[src/rtl/imem_program_loader_pkg.sv]
// Shared types and constants for the instruction-memory program loader.
// Pure declarations: no latency, no handshake.
package imem_program_loader_pkg;

  typedef enum logic [1:0] {
    IDLE  = 2'd0,
    RECV  = 2'd1,
    WRITE = 2'd2,
    DONE  = 2'd3
  } state_t;

  localparam int WORD_BYTES         = 4;
  localparam int DEFAULT_ADDR_WIDTH = 6;

endpackage

[src/rtl/imem_program_loader_byte_word_assembler.sv]
// Shifts bytes MSB-first into a 32-bit word; word_full flags the 4th accepted byte.
// Word updates on the accepting edge; upstream handshake is owned by the caller via shift_en.
module imem_program_loader_byte_word_assembler
  import imem_program_loader_pkg::*;
(
  input  logic        clk,
  input  logic        reset,
  input  logic        clear,
  input  logic        shift_en,
  input  logic [7:0]  byte_data,
  output logic [31:0] word,
  output logic        word_full
);

  localparam logic [1:0] LAST_BYTE = 2'(WORD_BYTES - 1);

  logic [1:0] byte_cnt;

  assign word_full = shift_en && !clear && (byte_cnt == LAST_BYTE);

  // clear beats shift so an aborted partial word never completes
  always_ff @(posedge clk or posedge reset) begin
    if (reset) begin
      byte_cnt <= '0;
      word     <= '0;
    end else if (clear) begin
      byte_cnt <= '0;
    end else if (shift_en) begin
      word     <= {word[23:0], byte_data};
      byte_cnt <= byte_cnt + 2'd1;
    end
  end

endmodule

[src/rtl/imem_program_loader.sv]
// Loads a byte-streamed program into instruction memory from word 0, stalling the CPU throughout.
// Per word: 4 RECV cycles + 1 WRITE; byte_ready drops in WRITE/DONE so the source holds its byte.
module imem_program_loader
  import imem_program_loader_pkg::*;
#(
  parameter int ADDR_WIDTH = DEFAULT_ADDR_WIDTH
) (
  input  logic                  clk,
  input  logic                  reset,
  input  logic                  start,
  input  logic [ADDR_WIDTH:0]   len_words,
  input  logic                  abort,
  input  logic                  byte_valid,
  input  logic [7:0]            byte_data,
  output logic                  byte_ready,
  output logic                  mem_we,
  output logic [31:0]           mem_addr,
  output logic [31:0]           mem_wdata,
  output logic                  cpu_stall,
  output logic                  pc_reset,
  output logic                  busy,
  output logic                  done,
  output logic                  err
);

  localparam logic [ADDR_WIDTH:0] DEPTH = {1'b1, {ADDR_WIDTH{1'b0}}};

  state_t                state;
  logic [ADDR_WIDTH:0]   len;
  logic [ADDR_WIDTH-1:0] word_idx;
  logic                  word_full;
  logic                  last_word;
  logic                  len_ok;

  assign byte_ready = (state == RECV);
  assign busy       = (state != IDLE);
  assign cpu_stall  = busy;
  assign mem_we     = (state == WRITE) && !abort;
  assign mem_addr   = {{(30-ADDR_WIDTH){1'b0}}, word_idx, 2'b00};
  assign last_word  = ({1'b0, word_idx} == (len - (ADDR_WIDTH+1)'(1)));
  assign len_ok     = (len_words != '0) && (len_words <= DEPTH);

  imem_program_loader_byte_word_assembler u_asm (
    .clk       (clk),
    .reset     (reset),
    .clear     ((state == IDLE) || abort),
    .shift_en  (byte_valid && byte_ready),
    .byte_data (byte_data),
    .word      (mem_wdata),
    .word_full (word_full)
  );

  always_ff @(posedge clk or posedge reset) begin
    if (reset) begin
      state    <= IDLE;
      len      <= '0;
      word_idx <= '0;
      err      <= 1'b0;
      done     <= 1'b0;
      pc_reset <= 1'b0;
    end else begin
      err      <= 1'b0;
      done     <= 1'b0;
      pc_reset <= 1'b0;
      case (state)
        IDLE: begin
          if (start) begin
            if (len_ok) begin
              len      <= len_words;
              word_idx <= '0;
              state    <= RECV;
            end else begin
              err <= 1'b1;
            end
          end
        end
        RECV: begin
          if (abort) begin
            err   <= 1'b1;
            state <= IDLE;
          end else if (word_full) begin
            state <= WRITE;
          end
        end
        WRITE: begin
          if (abort) begin
            err   <= 1'b1;
            state <= IDLE;
          end else if (last_word) begin
            state <= DONE;
          end else begin
            word_idx <= word_idx + 1'b1;
            state    <= RECV;
          end
        end
        DONE: begin
          // completion pulses are registered, so an abort here can still cancel them
          if (abort) begin
            err <= 1'b1;
          end else begin
            done     <= 1'b1;
            pc_reset <= 1'b1;
          end
          state <= IDLE;
        end
        default: state <= IDLE;
      endcase
    end
  end

endmodule
[config.mk]
export PLATFORM = asap7
export DESIGN_NAME = imem_program_loader
export DESIGN_NICKNAME = d
export VERILOG_FILES = /design/src/rtl/imem_program_loader_pkg.sv /design/src/rtl/imem_program_loader_byte_word_assembler.sv /design/src/rtl/imem_program_loader.sv
export SDC_FILE = /design/constraint.sdc
export NUM_CORES = 1
export LEC_CHECK = 0
export BUFFER_PORTS_ARGS = -buffer_cell BUFx2_ASAP7_75t_R
export CAP_MARGIN = 15
export CORE_MARGIN = 1
export CORE_UTILIZATION = 40
export CORNER = BC
export CTS_CLUSTER_SIZE = 24
export DETAILED_ROUTE_END_ITERATION = 7
export HOLD_SLACK_MARGIN = 15.0
export PLACE_DENSITY_LB_ADDON = 0.05
export SYNTH_ARGS = -nofsm -noshare
export SYNTH_HDL_FRONTEND = slang
export SYNTH_SLANG_ARGS = --single-unit
[constraint.sdc]
# times in ps, capacitances in fF
create_clock -name clk -period 280 [get_ports clk]
set_input_delay 56 -clock clk [delete_from_list [all_inputs] [get_ports clk]]
set_output_delay 56 -clock clk [all_outputs]
set_load 10 [all_outputs]
[Word level (Yosys, flattened, before mapping)]
Index checks and enable logic that the tools add are counted.
Widths: inputs -> output; s select.
Storage, ports and cells
  register bits after elaboration: 51
  memories kept: 0
  latch bits: 0
  bits in writable memories: 0
  output and inout bits: 71
  bits in read-only memories: 0
  input bits: 20
Cells by class
  reduce and logical (&&, ||, !) cells: 18
  bitwise gates (word level): 1
  shift operators: 0
  div/mod/pow operators: 0
  eq/ne operators: 10
  $add $sub $neg: 3
  multiplexer cells: 20
  magnitude comparators: 1
  multipliers: 0
Operator list (number)
  $mux 6: 4
  $mux 2: 8
  $pmux 6 s2: 1
  $ne 2x2->1 const B: 4
  $pmux 2 s4: 1
  $eq 6x7->1: 1
  $le 7x7->1 const B: 1
  $reduce_bool 7->1: 1
  $sub 7x1->7 const B: 1
  $add 6x1->6 const B: 1
  $eq 2x2->1 const B: 3
  $reduce_and 3->1: 2
  $reduce_bool 2->1: 3
  $logic_and 1x1->1: 5
  $mux 1: 5
  $reduce_and 5->1: 1
  $ne 3x2->1 const B: 1
  $reduce_or 3->1: 1
  $add 2x1->2 const B: 1
  $eq 2x1->1 const B: 1
  $logic_not 1->1: 2
  $logic_not 2->1: 1
  $pmux 1 s2: 1
  $reduce_and 2->1: 1
  2 further kinds: 2

[Logic depth before layout (Yosys ltp)]
Gate-level depths: netlist (run 1).
  depth in word-level cells: 8
  mapped depth: 8
  gate-level depth less buffers: 6

[Modules after synthesis]
A second synthesis (run 1) with hierarchy kept.
Unflattened totals
  cell total of the unflattened synthesis: 307
  area total of the unflattened synthesis: 41.538 um2
By module, submodules not included
  imem_program_loader_byte_word_assembler: sequential area each 12.889 um2, cells each 153, area an instance 22.599 um2, times used 1
  imem_program_loader: sequential area each 6.444 um2, cells each 154, area an instance 18.939 um2, times used 1

[Worst setup path before layout (run 1)]
Ideal clock, no wire load.
  path kind: input -> register
  from: input len_words[3]
  to: register word_idx[4]
  buffers on the path: 2
  setup slack: 41.3 ps
  stages on the path: 8
  arrival: 224.0 ps
  setup time: 14.8 ps
  data required time: 265.2 ps
  path through: OR4x1 > OA21x2 > OR4x1 > BUFx6f > AO32x1 > BUFx6f > NOR3x2 > AO22x2
Between the ends
  word-level cells in the longest chain between the ends: 4
  elaborated cells on any way between the ends: 5
RTL lines
  start: declaration: RTL line imem_program_loader.sv:11  | input logic [ADDR_WIDTH:0] len_words,
  $le 7x7->1 or $reduce_bool 7->1 (tied branches): RTL line imem_program_loader.sv:41  | assign len_ok = (len_words != '0) && (len_words <= DEPTH);
  $logic_and 1x1->1 *: RTL line imem_program_loader.sv:41
  $ne 2x2->1 (no line) *
  $reduce_and 5->1 (no line) *
  end signal: assignment: RTL line imem_program_loader.sv:92  | word_idx <= word_idx + 1'b1;
  end: declaration: RTL line imem_program_loader.sv:30  | logic [ADDR_WIDTH-1:0] word_idx;
Every way passes the cells marked *; elsewhere a longest branch is shown, timed or not.
A chain may end at the register's enable or synchronous reset.

[Worst setup path in the final report (run 1)]
  from: register state[1]
  to: output mem_we
Between the ends
  word-level cells in the longest chain between the ends: 2
RTL lines
  start: declaration: RTL line imem_program_loader.sv:28  | state_t state;
  start signal: assignment: RTL line imem_program_loader.sv:55  | state <= IDLE;
  start signal: assignment: RTL line imem_program_loader.sv:71  | state <= RECV;
  start signal: assignment: RTL line imem_program_loader.sv:80  | state <= IDLE;
  $eq 2x2->1: RTL line imem_program_loader.sv:38  | assign mem_we = (state == WRITE) && !abort;
  $logic_and 1x1->1: RTL line imem_program_loader.sv:38
  end: declaration: RTL line imem_program_loader.sv:16  | output logic mem_we,
Every way passes these cells.

==> results of run 1 <==
synthesized netlist by cell type (2+ instances only):
cell / number
NOR3x1: 3
AOI21x1: 2
AO22x2: 3
BUFx2: 38
AO21x1: 5
BUFx6f: 2
OA21x2: 50
AND3x1: 9
AO32x1: 2
XNOR2x2: 2
INVx1: 55
OR4x1: 2
AND4x1: 5
OR2x2: 35
AO21x2: 3
XOR2x2: 4
NOR2x1: 6
NAND2x1: 9
DFFASRHQNx1: 51
OR3x1: 6
AND2x2: 3
power groups by stage:
stage | registers [mW] | logic (mW) | clock network [mW]
2_1_floorplan | 0.364 | 0.449 | 0
3_3_place_gp | 0.369 | 0.528 | 0
3_5_place_dp | 0.369 | 0.529 | 0
4_1_cts | 0.362 | 0.530 | 0.122
5_1_grt | 0.365 | 0.545 | 0.129
6_report | 0.361 | 0.526 | 0.119
worst register-to-register path, stage by stage, from the launching register on:
cell	delay, ps
DFFASRHQNx1	64
AND4x1	29
XNOR2x2	25
OA211x2	26
AO32x1	39
NOR3x2	19
AO22x2	21
through the flow:
step	utilization	hold WS (ps)	setup WS [ps]	cell area (um2)	cells
3_3_place_gp	0.4807	42.36	34.02	48.23	481
6_report	0.4859	25.25	23.72	48.76	488
3_5_place_dp	0.4807	43.26	32.55	48.23	481
5_1_grt	0.4859	23.02	15.93	48.76	488
2_1_floorplan	-	40.38	41.25	43.89	377
4_1_cts	0.4859	24.20	21.75	48.76	488
sequential cells by signal (all words and copies together), names as in the netlist:
name and count:
state 2, word_idx 6, len 7, u_asm.word 32
u_asm.byte_cnt 2, err 1, done 1
per-layer routing:
layer  track usage  vias to the layer above
M1               -                     1066
M2          0.1420                     1486
M3          0.1181                      129
M4         0.02189                       57
M5         0.02515                        0
M6               0                        0
M7               0                        -
cell type report:
cell class	count	area, um2
tie cells	77	3.368
clock inverters	2	0.1604
multi-input cells	154	15.72
clock buffers	5	0.3645
fillers	608	51.58
flip-flops and latches	51	19.33
well taps	74	2.158
inverters	55	2.406
repair buffers	70	5.249
worst paths after layout:
check | endpoint | startpoint | cells after the start
max | mem_we | state[1] | 4
min | len[5] | len_words[5] | 2
max reg2reg | word_idx[1] | len[1] | 6
min reg2reg | len[6] | len[6] | 1
max in group asynchronous | u_asm.byte_cnt[0] | reset | 3
min in group asynchronous | u_asm.word[26] | reset | 3
kinds of logic (layout without fill, tap and decap cells):
| family | after synthesis | in the layout | synth area share |
|---|---|---|---|
| buffers and inverters | 95 | 132 | 0.1346 |
| AND/OR/NAND/NOR | 81 | 81 | 0.1899 |
| AO/OA/AOI/OAI | 67 | 67 | 0.1734 |
| flip-flops | 51 | 51 | 0.4761 |
| XOR/XNOR | 6 | 6 | 0.02370 |
| other | 2 | 77 | 0.002154 |
==> run summary, run 1 <==
Routed WL -> 749 um
Post CTS Setup Buffer Count -> 0
Most common cell after layout, fill and taps aside -> BUFx2
Fmax -> 3.902 GHz
Tmin final -> 256.3 ps
P&R area growth vs syn -> 20.07%
CP Data Required Time -> 224 ps
Clk slew on worst S/H paths -> 34 ps
Distinct cells, synth -> 28
Layout cell share with drive strength beyond 1 -> 0.4324
Die Y -> 12.08 um
Overflow after GRT -> 0
Final Setup Violations -> 0
CTS resizes -> 0
Routed length on M2 -> 303 um
Largest area contributor in the netlist -> DFFASRHQNx1
Post-Syn Area per Cell -> 0.1345 um2
Sequential power share -> 0.359
Vias in the first global route -> 2579
Net load switching power -> 0.4838 mW
Yosys Warn Count -> 1
Vias per cell -> 5.611
# diodes -> 0
Async SR Flop Fraction -> 1.000
Synth top area cells -> DFFASRHQNx1 48%, OA21x2 13%, OR2x2 7.5%
Core footprint -> 100.3 um2
Max Root-Sink Buffers -> 2
CP Data Arrival Time -> 200 ps
Pint -> 0.5224 mW
Pwr Total -> 1.006 mW
Hold Crit Class -> primary input to flop
Tcrit/Tclk final -> 0.9153
M3 wire length -> 348 um
Switching Fraction -> 0.4808
Synth Register Bits -> 51
M4 wire len -> 53 um
H-tree depth -> 2
# nets final -> 434
Slew headroom -> 0.6247
Die width -> 12.08 um
Slew Limit Fails -> 0
RSZ-0062 raised after global routing -> false
Syn Std Cell Area -> 40.61 um2
Critical path fanouts, max -> 8
Area fraction of the dominant cell type after synthesis -> 0.4761
Logic pwr share -> 0.523
CTS tree -> done
I/O Buffers -> 64
DR WL/cell -> 1.535 um
Max incr delay on CP -> 64 ps
Worst path slowest cell -> DFFASRHQNx1
Clock Latency Late Sink -> 43 ps
Worst R2R Setup Slack -> 46 ps
Final HPWL DP -> 554.5 um
Clock share of power -> 0.118
DIE AREA -> 145.8 um2
Initial Utilization -> 0.4047
TritonRoute pass-1 iters -> 2
Uppermost layer routed -> M5
Antenna-violating nets left -> 0
Pwr/cell area -> 20640 nW/um2
Placer Congestion -> 0.5045
First-pass GRT wire length -> 1202 um
Worst path bufs/invs -> 3
Leakage power -> 23.78 nW
Clk sink count -> 51
Cells after Synth -> 302
Number of DRC markers in iteration 0 -> 75
Final hold vios -> 0
Remaining DRCs -> 0
Setup crit end kind -> output pin
Hold buffers post-CTS -> 0
Largest net degree at the start of global routing -> 52
Commonest non-fill, non-tap cells in the layout -> 69 x BUFx2, 55 x INVx1, 51 x DFFASRHQNx1, 51 x TIEHIx1, 50 x OA21x2
Max-capacitance violation count -> 0
VDD IR max -> 5.586 mV
WS Path Type -> flop to output pin
Clock skew -> 4.882 ps
CP Launch Type -> flop
Status -> finished, final reports clean
Fin Setup TNS -> 0 ps
Top-level I/O count -> 91
Crit path cell chain -> BUFx3, OR3x1, INVx1, BUFx2
GR Util All Layers -> 0.06215
Post-synthesis sequential area ratio -> 0.4761
Via count -> 2738
CTS Root Cell -> BUFx2
Main synth FF type -> DFFASRHQNx1
Worst-margin pin slew -> 120.1 ps
Largest delay contributor family on the critical path -> flip-flops
Row cnt -> 37
Total CTS buffers -> 5
(Power assumes the default switching activity.)
==> run 2, diff against run 1 <==
Settings changed: CORE_UTILIZATION 40 to 53, RECOVER_POWER from default to 100.
==> run summary, run 2 (synthesis results as in run 1) <==
Status -> finished, final reports clean
Worst-margin pin slew -> 160.4 ps
VDD IR max -> 4.856 mV
Number of DRC markers in iteration 0 -> 45
Clock share of power -> 0.118
Vias per cell -> 5.736
Setup crit end kind -> output pin
Remaining DRCs -> 0
TritonRoute pass-1 iters -> 3
Max-capacitance violation count -> 0
I/O Buffers -> 64
Via count -> 2742
Pint -> 0.5220 mW
Net load switching power -> 0.4825 mW
Largest net degree at the start of global routing -> 52
Pwr Total -> 1.005 mW
Clk sink count -> 51
Slew headroom -> 0.4989
Switching Fraction -> 0.4803
Hold Crit Class -> primary input to flop
Crit path top cell by count -> BUFx2
Clock Latency Late Sink -> 42 ps
Max incr delay on CP -> 63 ps
Worst path slowest cell -> DFFASRHQNx1
Die width -> 10.75 um
Tmin final -> 259.3 ps
Final HPWL DP -> 535 um
Max reg flops -> 32
CTS resizes -> 0
DR WL/cell -> 1.471 um
CP Launch Type -> flop
RSZ-0062 raised after global routing -> false
CTS Root Cell -> BUFx2
CP Data Required Time -> 224 ps
Clock skew -> 3.788 ps
Antenna-violating nets left -> 0
Pwr/cell area -> 20780 nW/um2
Worst path bufs/invs -> 3
Biggest regs -> u_asm.word (32), len (7), word_idx (6)
Row cnt -> 32
Die Y -> 10.75 um
# fillers -> 431
GR Util All Layers -> 0.07760
Fmax -> 3.856 GHz
Max Root-Sink Buffers -> 2
Hold buffers post-CTS -> 0
Clk slew on worst S/H paths -> 33 ps
Logic pwr share -> 0.522
Vias in the first global route -> 2762
P&R area growth vs syn -> 19.03%
Largest delay contributor family on the critical path -> buffers and inverters
Most flops, register -> u_asm.word
Layout cell share with drive strength beyond 1 -> 0.4300
WS Path Type -> flop to output pin
CTS tree -> done
Crit path cell chain -> BUFx2, OR3x1, INVx1, BUFx2
Final Setup Violations -> 0
Initial Utilization -> 0.5406
Placer Congestion -> 0.5167
# diodes -> 0
Core footprint -> 75.12 um2
Critical path fanouts, max -> 8
Most common cell after layout, fill and taps aside -> BUFx2
# nets final -> 434
Total CTS buffers -> 5
Final hold vios -> 0
Overflow after GRT -> 0
Commonest non-fill, non-tap cells in the layout -> 73 x BUFx2, 55 x INVx1, 51 x DFFASRHQNx1, 51 x TIEHIx1, 50 x OA21x2
Routed WL -> 703 um
CP Data Arrival Time -> 203 ps
Leakage power -> 23.44 nW
Tcrit/Tclk final -> 0.9262
Sequential power share -> 0.360
Hold_ws -> 26.06 ps
First-pass GRT wire length -> 1167 um
Slew Limit Fails -> 0
DIE AREA -> 115.6 um2
Top-level I/O count -> 91
Post CTS Setup Buffer Count -> 0
H-tree depth -> 2
Fin Setup TNS -> 0 ps
[run 2: cell count changes in the layout (fill, tap and decap cells not counted)]
cell    delta
AO22x1     +1
AO22x2     -1
BUFx2      +4
BUFx3      -3
BUFx6f     -1
[run 2: power groups by stage]
stage / Combinational (mW) / Clock [mW] / Sequential [mW]
2_1_floorplan: 0.449 / 0 / 0.364
3_3_place_gp: 0.525 / 0 / 0.369
3_5_place_dp: 0.526 / 0 / 0.370
4_1_cts: 0.528 / 0.121 / 0.362
5_1_grt: 0.542 / 0.126 / 0.365
6_report: 0.525 / 0.118 / 0.362
[run 2: final timing paths]
path,cells past startpoint,slack (ps),end,startpoint
min,2,26,len[5],len_words[5]
max in group asynchronous,3,188,done,reset
max reg2reg,6,45,word_idx[3],len[1]
min in group asynchronous,3,58,u_asm.word[27],reset
min reg2reg,1,44,len[6],len[6]
max,4,21,mem_we,state[1]
[run 2: per-layer routing]
metal / track usage / routed length (um) / vias up
M7: 0 / 0 / -
M6: 0 / 0 / 0
M5: 0.02982 / 42 / 0
M4: 0.03049 / 68 / 58
M3: 0.1576 / 343 / 161
M2: 0.1636 / 248 / 1457
M1: - / - / 1066
[run 2: cell type report]
type,count,area (um2),share of cell area
well taps,64,1.866,0.03861
flip-flops and latches,51,19.33,0.4000
tie cells,77,3.368,0.06968
multi-input cells,154,15.70,0.3249
clock inverters,2,0.1604,0.003318
repair buffers,70,5.132,0.1062
clock buffers,5,0.3645,0.007541
inverters,55,2.406,0.04977
[run 2: per-stage QoR]
stage          cell area (um2)  setup slack [ps]  std cells    util
2_1_floorplan            43.89             41.25        377       -
3_3_place_gp             47.88             35.25        471  0.6374
3_5_place_dp             47.88             34.35        471  0.6374
4_1_cts                  48.41             23.09        478  0.6444
5_1_grt                  48.33             15.75        478  0.6434
6_report                 48.33             20.67        478  0.6434
[run 2: worst reg2reg max path, stage by stage, from the launching register on]
cell,delay (ps)
DFFASRHQNx1,64
AND4x1,30
XNOR2x2,25
OA211x2,26
AO32x1,39
NOR3x2,19
AO22x2,20
==> run 3, diff against run 2 <==
Settings changed: CORE_ASPECT_RATIO from default to 0.75.
==> run summary, run 3 (synthesis results as in run 1) <==
Worst path slowest cell -> DFFASRHQNx1
Die width -> 12.11 um
Final HPWL DP -> 584.7 um
TritonRoute pass-1 iters -> 3
CP Data Required Time -> 224 ps
H-tree depth -> 2
Max-capacitance violation count -> 0
Biggest regs -> u_asm.word (32), len (7), word_idx (6)
Fmax -> 3.893 GHz
Pint -> 0.5537 mW
Placer Congestion -> 0.5434
Max reg flops -> 32
Max incr delay on CP -> 59 ps
Largest net degree at the start of global routing -> 34
Largest delay contributor family on the critical path -> buffers and inverters
CTS resizes -> 0
Slew headroom -> 0.6579
CP Data Arrival Time -> 201 ps
First-pass GRT wire length -> 1190 um
Final Setup Violations -> 0
Via count -> 2827
RSZ-0062 raised after global routing -> false
Sequential power share -> 0.350
Commonest non-fill, non-tap cells in the layout -> 76 x BUFx2, 55 x INVx1, 51 x DFFASRHQNx1, 51 x TIEHIx1, 50 x OA21x2
Slew Limit Fails -> 0
Leakage power -> 23.75 nW
Net load switching power -> 0.4799 mW
Final hold vios -> 0
# diodes -> 0
Hold Crit Class -> primary input to flop
Clock skew -> 3.702 ps
Clk sink count -> 51
# nets final -> 435
Die Y -> 9.580 um
Tmin final -> 256.9 ps
Initial Utilization -> 0.5546
WS Path Type -> flop to output pin
Logic pwr share -> 0.510
Overflow after GRT -> 0
Clock Latency Late Sink -> 41 ps
P&R area growth vs syn -> 19.14%
Status -> finished, final reports clean
Tcrit/Tclk final -> 0.9174
Core footprint -> 73.22 um2
Most flops, register -> u_asm.word
Multi-input logic area -> 15.72 um2
CTS Root Cell -> BUFx2
Number of DRC markers in iteration 0 -> 73
Total CTS buffers -> 5
Worst path bufs/invs -> 3
Layout cell share with drive strength beyond 1 -> 0.4351
# fillers -> 449
Register area -> 19.33 um2
Switching Fraction -> 0.4643
Antenna-violating nets left -> 0
DIE AREA -> 116.0 um2
Setup crit end kind -> output pin
Post CTS Setup Buffer Count -> 0
Pwr/cell area -> 21370 nW/um2
Clk slew on worst S/H paths -> 31 ps
I/O Buffers -> 64
DR WL/cell -> 1.585 um
Crit path cell chain -> INVx1, OR3x1, INVx1, BUFx2
Worst-margin pin slew -> 109.5 ps
Critical path fanouts, max -> 5
Vias per cell -> 6.015
Row cnt -> 27
Crit path top cell by count -> INVx1
Routed WL -> 745 um
Pwr Total -> 1.034 mW
Clock share of power -> 0.139
Most common cell after layout, fill and taps aside -> BUFx2
Max Root-Sink Buffers -> 2
CTS tree -> done
Remaining DRCs -> 0
CP Launch Type -> flop
Top-level I/O count -> 91
Vias in the first global route -> 2601
VDD IR max -> 7.839 mV
GR Util All Layers -> 0.07981
Hold buffers post-CTS -> 0
Fin Setup TNS -> 0 ps
[run 3: cell types whose count changed in the layout (fill, tap and decap cells not counted), sizes merged]
| cell | delta |
|---|---|
| BUF | +4 |
| INV | -2 |
[run 3: cell type report]
| type | instances | area share |
|---|---|---|
| clock buffer | 8 | 0.01627 |
| multi-input combinational | 154 | 0.3249 |
| tie | 77 | 0.06962 |
| timing repair buffer | 71 | 0.1073 |
| tap | 54 | 0.03255 |
| inverter | 55 | 0.04973 |
| sequential | 51 | 0.3996 |
[run 3: through the flow]
step	instance area (um2)	worst slack [ps]	hold slack, ps	instances	util
2_1_floorplan	43.89	41.25	40.38	377	-
4_1_cts	48.58	24.24	26.17	470	0.6635
5_1_grt	48.38	18.66	25.58	470	0.6607
3_5_place_dp	47.79	32.46	43.64	462	0.6527
6_report	48.38	23.13	26.79	470	0.6607
3_3_place_gp	47.79	33.96	42.42	462	0.6527
[run 3: routing by layer]
| metal | part of all wire | up-vias | track usage | wire length, um |
|---|---|---|---|---|
| M1 | - | 1069 | - | - |
| M2 | 0.42 | 1532 | 0.1952 | 316 |
| M3 | 0.42 | 187 | 0.1375 | 312 |
| M4 | 0.12 | 39 | 0.03541 | 86 |
| M5 | 0.040 | 0 | 0.02645 | 30 |
| M6 | 0 | 0 | 0 | 0 |
| M7 | 0 | - | 0 | 0 |
[run 3: power by group through the flow]
| stage | Clock (mW) | Sequential [mW] | Combinational [mW] |
|---|---|---|---|
| final | 0.144 | 0.362 | 0.528 |
| after global routing | 0.152 | 0.365 | 0.544 |
| after CTS | 0.146 | 0.362 | 0.532 |
| after detailed placement | 0 | 0.370 | 0.531 |
| after global placement | 0 | 0.369 | 0.528 |
| after floorplan | 0 | 0.364 | 0.449 |
[run 3: worst reg2reg max path: cells and delay by family, from the launching register on]
kind	cells	stage delay [ps]
AOI/OAI and AO/OA	1	26
buffers and inverters	3	89
DFF	1	59
and+or+nand+nor	2	59
[run 3: final timing paths]
kind,start,to,slack (ps),cells after the start
worst max-delay path,state[0],mem_we,23,4
worst min-delay path,len_words[5],len[5],27,2
worst max register to register,state[0],u_asm.word[9],34,6
worst min register to register,len[6],len[6],45,1
max in group asynchronous,reset,u_asm.word[9],149,3
min in group asynchronous,reset,u_asm.word[27],35,2
